===== src/rtl/vote_recorder.sv =====
// ---------------------------------------------------------------------------
// vote_recorder
// Voting-mode front end of the voting machine. It conditions the four raw
// candidate buttons and counts accepted votes per candidate.
// Each button goes through a 2-flop synchronizer, then a debouncer, then a
// rising-edge detector. A small FSM accepts one unambiguous press at a time.
// After an accepted vote it locks out further votes for a hold window. It then
// waits for every button to be released before it accepts the next press.
//
// Ports
//   clk               clock
//   rst               synchronous active-high reset
//   mode              0 = voting, 1 = result display (no counting)
//   btn1..btn4        raw asynchronous candidate buttons, active-high
//   valid_vote_casted one-cycle pulse per accepted vote
//   invalid_vote      one-cycle pulse per rejected press
//   busy              high while in HOLD or WAIT_REL
//   cand_vote1..4     registered, saturating per-candidate tallies
// ---------------------------------------------------------------------------
module vote_recorder #(
    parameter int CNT_W       = 8,
    parameter int DEB_CYCLES  = 1_000_000,
    parameter int HOLD_CYCLES = 100_000_000
) (
    input  logic             clk,
    input  logic             rst,
    input  logic             mode,
    input  logic             btn1,
    input  logic             btn2,
    input  logic             btn3,
    input  logic             btn4,
    output logic             valid_vote_casted,
    output logic             invalid_vote,
    output logic             busy,
    output logic [CNT_W-1:0] cand_vote1,
    output logic [CNT_W-1:0] cand_vote2,
    output logic [CNT_W-1:0] cand_vote3,
    output logic [CNT_W-1:0] cand_vote4
);

    localparam int DEB_W  = $clog2(DEB_CYCLES + 1);
    localparam int HOLD_W = $clog2(HOLD_CYCLES + 1);
    localparam logic [CNT_W-1:0]  CNT_MAX   = {CNT_W{1'b1}};
    localparam logic [DEB_W-1:0]  DEB_LAST  = DEB_W'(DEB_CYCLES);
    localparam logic [HOLD_W-1:0] HOLD_LOAD = HOLD_W'(HOLD_CYCLES - 1);

    typedef enum logic [1:0] {
        IDLE     = 2'd0,
        HOLD     = 2'd1,
        WAIT_REL = 2'd2
    } state_t;

    logic [3:0]             btn_raw_s;
    logic [3:0]             sync1_r;
    logic [3:0]             sync2_r;
    logic [3:0]             level_r;
    logic [3:0]             level_d_r;
    logic [3:0][DEB_W-1:0]  deb_cnt_r;
    logic [3:0]             press_s;
    logic [3:0]             others_s;
    logic                   single_s;
    logic                   sat_s;
    logic                   mode_d_r;

    state_t                 state_r;
    state_t                 state_s;
    logic [HOLD_W-1:0]      hold_r;
    logic [HOLD_W-1:0]      hold_s;
    logic [CNT_W-1:0]       tally_r [4];
    logic [CNT_W-1:0]       tally_s [4];
    logic                   valid_r;
    logic                   valid_s;
    logic                   invalid_r;
    logic                   invalid_s;
    logic                   busy_r;

    assign btn_raw_s = {btn4, btn3, btn2, btn1};

    // Two-flop synchronizer for the asynchronous buttons.
    always_ff @(posedge clk) begin
        if (rst) begin
            sync1_r <= 4'b0000;
            sync2_r <= 4'b0000;
        end else begin
            sync1_r <= btn_raw_s;
            sync2_r <= sync1_r;
        end
    end

    // Debouncer: the level flips only after DEB_CYCLES disagreeing cycles in a row.
    always_ff @(posedge clk) begin
        if (rst) begin
            level_r   <= 4'b0000;
            level_d_r <= 4'b0000;
            deb_cnt_r <= {4{{DEB_W{1'b0}}}};
        end else begin
            level_d_r <= level_r;
            for (int i = 0; i < 4; i++) begin
                if (sync2_r[i] != level_r[i]) begin
                    if (deb_cnt_r[i] == DEB_LAST) begin
                        level_r[i]   <= sync2_r[i];
                        deb_cnt_r[i] <= {DEB_W{1'b0}};
                    end else begin
                        deb_cnt_r[i] <= deb_cnt_r[i] + DEB_W'(1);
                    end
                end else begin
                    deb_cnt_r[i] <= {DEB_W{1'b0}};
                end
            end
        end
    end

    // Press detection and classification: single press, other buttons held, and saturation.
    always_comb begin
        press_s  = level_r & ~level_d_r;
        others_s = level_r & ~press_s;
        single_s = (press_s != 4'b0000) && ((press_s & (press_s - 4'b0001)) == 4'b0000);
        sat_s    = 1'b0;
        for (int i = 0; i < 4; i++) begin
            if (press_s[i] && (tally_r[i] == CNT_MAX)) begin
                sat_s = 1'b1;
            end else begin
                sat_s = sat_s;
            end
        end
    end

    // FSM next state, hold counter and tally updates.
    // Result-display mode parks the FSM in IDLE. When the machine returns to
    // voting, it goes through WAIT_REL, so a button held during display is never counted.
    always_comb begin
        state_s   = state_r;
        hold_s    = hold_r;
        tally_s   = tally_r;
        valid_s   = 1'b0;
        invalid_s = 1'b0;
        if (mode) begin
            state_s = IDLE;
            hold_s  = {HOLD_W{1'b0}};
        end else if (mode_d_r) begin
            state_s = WAIT_REL;
            hold_s  = {HOLD_W{1'b0}};
        end else begin
            case (state_r)
                IDLE: begin
                    if (press_s == 4'b0000) begin
                        state_s = IDLE;
                    end else if (single_s && (others_s == 4'b0000) && !sat_s) begin
                        for (int i = 0; i < 4; i++) begin
                            if (press_s[i]) begin
                                tally_s[i] = tally_r[i] + CNT_W'(1);
                            end else begin
                                tally_s[i] = tally_r[i];
                            end
                        end
                        valid_s = 1'b1;
                        hold_s  = HOLD_LOAD;
                        state_s = HOLD;
                    end else begin
                        invalid_s = 1'b1;
                        state_s   = WAIT_REL;
                    end
                end
                HOLD: begin
                    if (hold_r == {HOLD_W{1'b0}}) begin
                        state_s = WAIT_REL;
                    end else begin
                        hold_s = hold_r - HOLD_W'(1);
                    end
                end
                WAIT_REL: begin
                    if (level_r == 4'b0000) begin
                        state_s = IDLE;
                    end else begin
                        state_s = WAIT_REL;
                    end
                end
                default: begin
                    state_s = IDLE;
                    hold_s  = {HOLD_W{1'b0}};
                end
            endcase
        end
    end

    // State, counters and registered outputs.
    always_ff @(posedge clk) begin
        if (rst) begin
            state_r   <= IDLE;
            hold_r    <= {HOLD_W{1'b0}};
            mode_d_r  <= 1'b0;
            valid_r   <= 1'b0;
            invalid_r <= 1'b0;
            busy_r    <= 1'b0;
            for (int i = 0; i < 4; i++) begin
                tally_r[i] <= {CNT_W{1'b0}};
            end
        end else begin
            state_r   <= state_s;
            hold_r    <= hold_s;
            mode_d_r  <= mode;
            valid_r   <= valid_s;
            invalid_r <= invalid_s;
            busy_r    <= (state_s != IDLE);
            for (int i = 0; i < 4; i++) begin
                tally_r[i] <= tally_s[i];
            end
        end
    end

    assign valid_vote_casted = valid_r;
    assign invalid_vote      = invalid_r;
    assign busy              = busy_r;
    assign cand_vote1        = tally_r[0];
    assign cand_vote2        = tally_r[1];
    assign cand_vote3        = tally_r[2];
    assign cand_vote4        = tally_r[3];

endmodule


===== config.mk =====
export PLATFORM = asap7
export DESIGN_NAME = vote_recorder
export DESIGN_NICKNAME = d
export VERILOG_FILES = /design/src/rtl/vote_recorder.sv
export SDC_FILE = /design/constraint.sdc
export NUM_CORES = 1
export LEC_CHECK = 0
export BUFFER_PORTS_ARGS = -buffer_cell BUFx2_ASAP7_75t_R
export CORE_MARGIN = 1
export CORE_UTILIZATION = 55
export CORNER = TC
export DETAILED_ROUTE_END_ITERATION = 10
export HOLD_SLACK_MARGIN = 10.0
export PLACE_DENSITY = 0.86
export SLEW_MARGIN = 10
export SYNTH_ARGS = -nofsm -noshare
export SYNTH_HDL_FRONTEND = slang
export SYNTH_SLANG_ARGS = --single-unit

===== constraint.sdc =====
# times in ps, capacitances in fF
create_clock -name clk -period 500 [get_ports clk]
set_input_delay 50 -clock clk [delete_from_list [all_inputs] [get_ports clk]]
set_output_delay 50 -clock clk [all_outputs]
set_load 2 [all_outputs]

==> results.ini <==
[synthesis]
netlist.top_cell.by_area=DFFHQNx1
synth_nets=841
ys_async_sr_fraction_pct=0
syn_avg_cell_area_sq_um=0.131
yosys.cell_count.top_type=DFFHQNx1
synth_area_sq_um=110
synth_top_area_share_pct=42.8
yosysSeqAreaShare_pct=42.8
synth_ff_type=DFFHQNx1
synth_cells=834
synthDistinctLibCells=31
ys_ff_latch=161
yosys_warnings=1
synthTopCellsByCount=DFFHQNx1, AND3x1, INVx1
synthTopCellsByArea=DFFHQNx1, AND3x1, NAND2x1, AND2x2, OR3x1

[job]
drv_cap=0

[global_route]
grt_pass1_vias=6622
grt_max_degree=24
grt_usage_pct=8.25
grt_overflow_total=0
grt_first_pass_wirelength_um=2910

[pwr]
powerDensity_nw_per_um2=5990
p_total_uw=714
leakage_uw=0.117
ir_drop_mv=2.39

[layout]
fin_area_sq_um=119
layout-drive-gt1-share_pct=27.7
nets=884
diodes=0
post-route-util_pct=61.6
area_growth_pct=8.70
fin_cells=991

[floorplan]
core-area_sq_um=193
rows=51
io_pins=42
dieArea_sq_um=260
die_w_um=16.1
die_h_um=16.1
start_util_pct=56.7

[worst_setup_path]
crit_chain=OR4x1 -> OR5x1 -> OR3x1 -> OR4x1 -> OR3x1 -> NAND2x1 -> OA211x2
critical_path.slowest_cell=DFFHQNx1
worstReg2RegEnd=deb_cnt_r[18]
path_max_fanout=7
cp-start-kind=flip-flop
worstPathRequired_ps=570
arrival_ps=468
max_stage_delay_ps=71
worstSetupPathType=flip-flop to flip-flop
r2r_start=deb_cnt_r[0]
ff2ff_setup_slack_ps=101
cp-end-kind=flip-flop
rr_worst_depth=7

[route]
post_drt_via_cell_ratio=7.28
drtIter0Drc=186
first_pass_iters=4
vias=7218
ant_nets=0
drcViolationCount=0
wl_per_cell_um=1.77
wl_m3_um=881
wl_um=1750
drt-m2-wl_um=713
route.m4.wl_um=124

[placed_design]
place.gp.congestion=0.545
postPlaceCellArea_sq_um=114
io_buffers=41
dp_hpwl_um=1250
dp.cells=949

[timing]
fmaxAchievable_mhz=2510
tns_ps=0
rsz0062_at_grt=no
relSlewSlack_pct=54.8
hold_viol_final=0
post-route-period-util_pct=79.7
fin_skew_ps=6.71
drv_slew=0
worst_pin_slew_ps=145
setup_viol=0
period_minus_slack_ps=399

[worst_hold_path]
holdPathStages=2
hold_end=cand_vote4[7]
hold_class=input port to flip-flop
min_from=rst

[cts]
clockBufferDepth=2
htree_levels=4
cts_root_buf=BUFx4
post-cts-setup-buffer-count=0
cts_buffers=17
worstSkewPairLatency_ps=85
clkSinkCount=161
path_clk_slew_ps=18
tritoncts=built

[status]
status=completed

-- area by class of cell --
cell class	count	area [sq um]
repair buffers	58	4.32
well taps	102	2.97
multi-input cells	556	56.5
clock inverters	9	0.933
inverters	83	3.63
clock buffers	22	3.86
flip-flops and latches	161	46.9
fillers	939	74.2
-- kinds of logic (layout without fill, tap and decap cells) --
kind of cell	after synthesis	after routing	synth area share, %
compound gates	135	135	13.9
xor+xnor	32	32	4.71
buf+inv	117	172	5.64
flops	161	161	42.8
simple gates	389	389	32.9
-- cell usage in the layout (no fill, tap or decap), types with 28 or more instances in the layout --
cell        n
DFFHQNx1  161
AND3x1     98
INVx1      83
NAND2x1    68
BUFx2      54
AND2x2     51
OR3x1      47
OR4x1      32
OAI21x1    31
AO21x1     28
-- critical path, delay by kind of cell (launching register included) --
family / cells / cell delay [ps]
DFF: 1 / 71
AOI/OAI and AO/OA: 1 / 27
and+or+nand+nor: 6 / 284
-- how the worst max path moves through the flow --
stage | start | to | slack (ps)
finish | deb_cnt_r[0] | deb_cnt_r[18] | 101
global route | deb_cnt_r[0] | deb_cnt_r[18] | 88
CTS | deb_cnt_r[0] | deb_cnt_r[18] | 101
detailed placement | deb_cnt_r[0] | deb_cnt_r[18] | 101
global placement | deb_cnt_r[0] | deb_cnt_r[18] | 107
floorplan | deb_cnt_r[0] | deb_cnt_r[18] | 119
-- report_power, final --
group	switching [uW]	internal, uW
Combinational	7.98	4.98
Sequential	1.35	383
Clock	151	166
-- per-stage QoR --
stage	hold WS [ps]	worst slack [ps]
2_1_floorplan	47.9	119
3_3_place_gp	49.1	107
3_5_place_dp	49.2	101
4_1_cts	10.9	101
5_1_grt	10.8	87.7
6_report	13.6	101
-- flip-flops by register name (all words and copies together), names as in the netlist --
signal             count
sync1_r                4
level_r                4
cand_vote3             8
cand_vote1             8
sync2_r                4
deb_cnt_r             80
mode_d_r               1
cand_vote4             8
level_d_r              4
cand_vote2             8
busy                   1
state_r                2
valid_vote_casted      1
invalid_vote           1
hold_r                27
-- metal layers --
layer	GRT usage (%)	vias to the layer above	part of all wire (%)
M1	-	2968	-
M2	19.0	3874	41
M3	16.9	330	50
M4	2.37	46	7.1
M5	1.73	0	1.8
M6	0	0	0
M7	0	-	0
-- repair_timing --
item	4_1_cts	5_1_grt
gates resized for setup	0	0
hold buffers	10	1
setup endpoints to repair	0	0
hold endpoints to repair	6	1
Power figures use the tool's default switching activity.
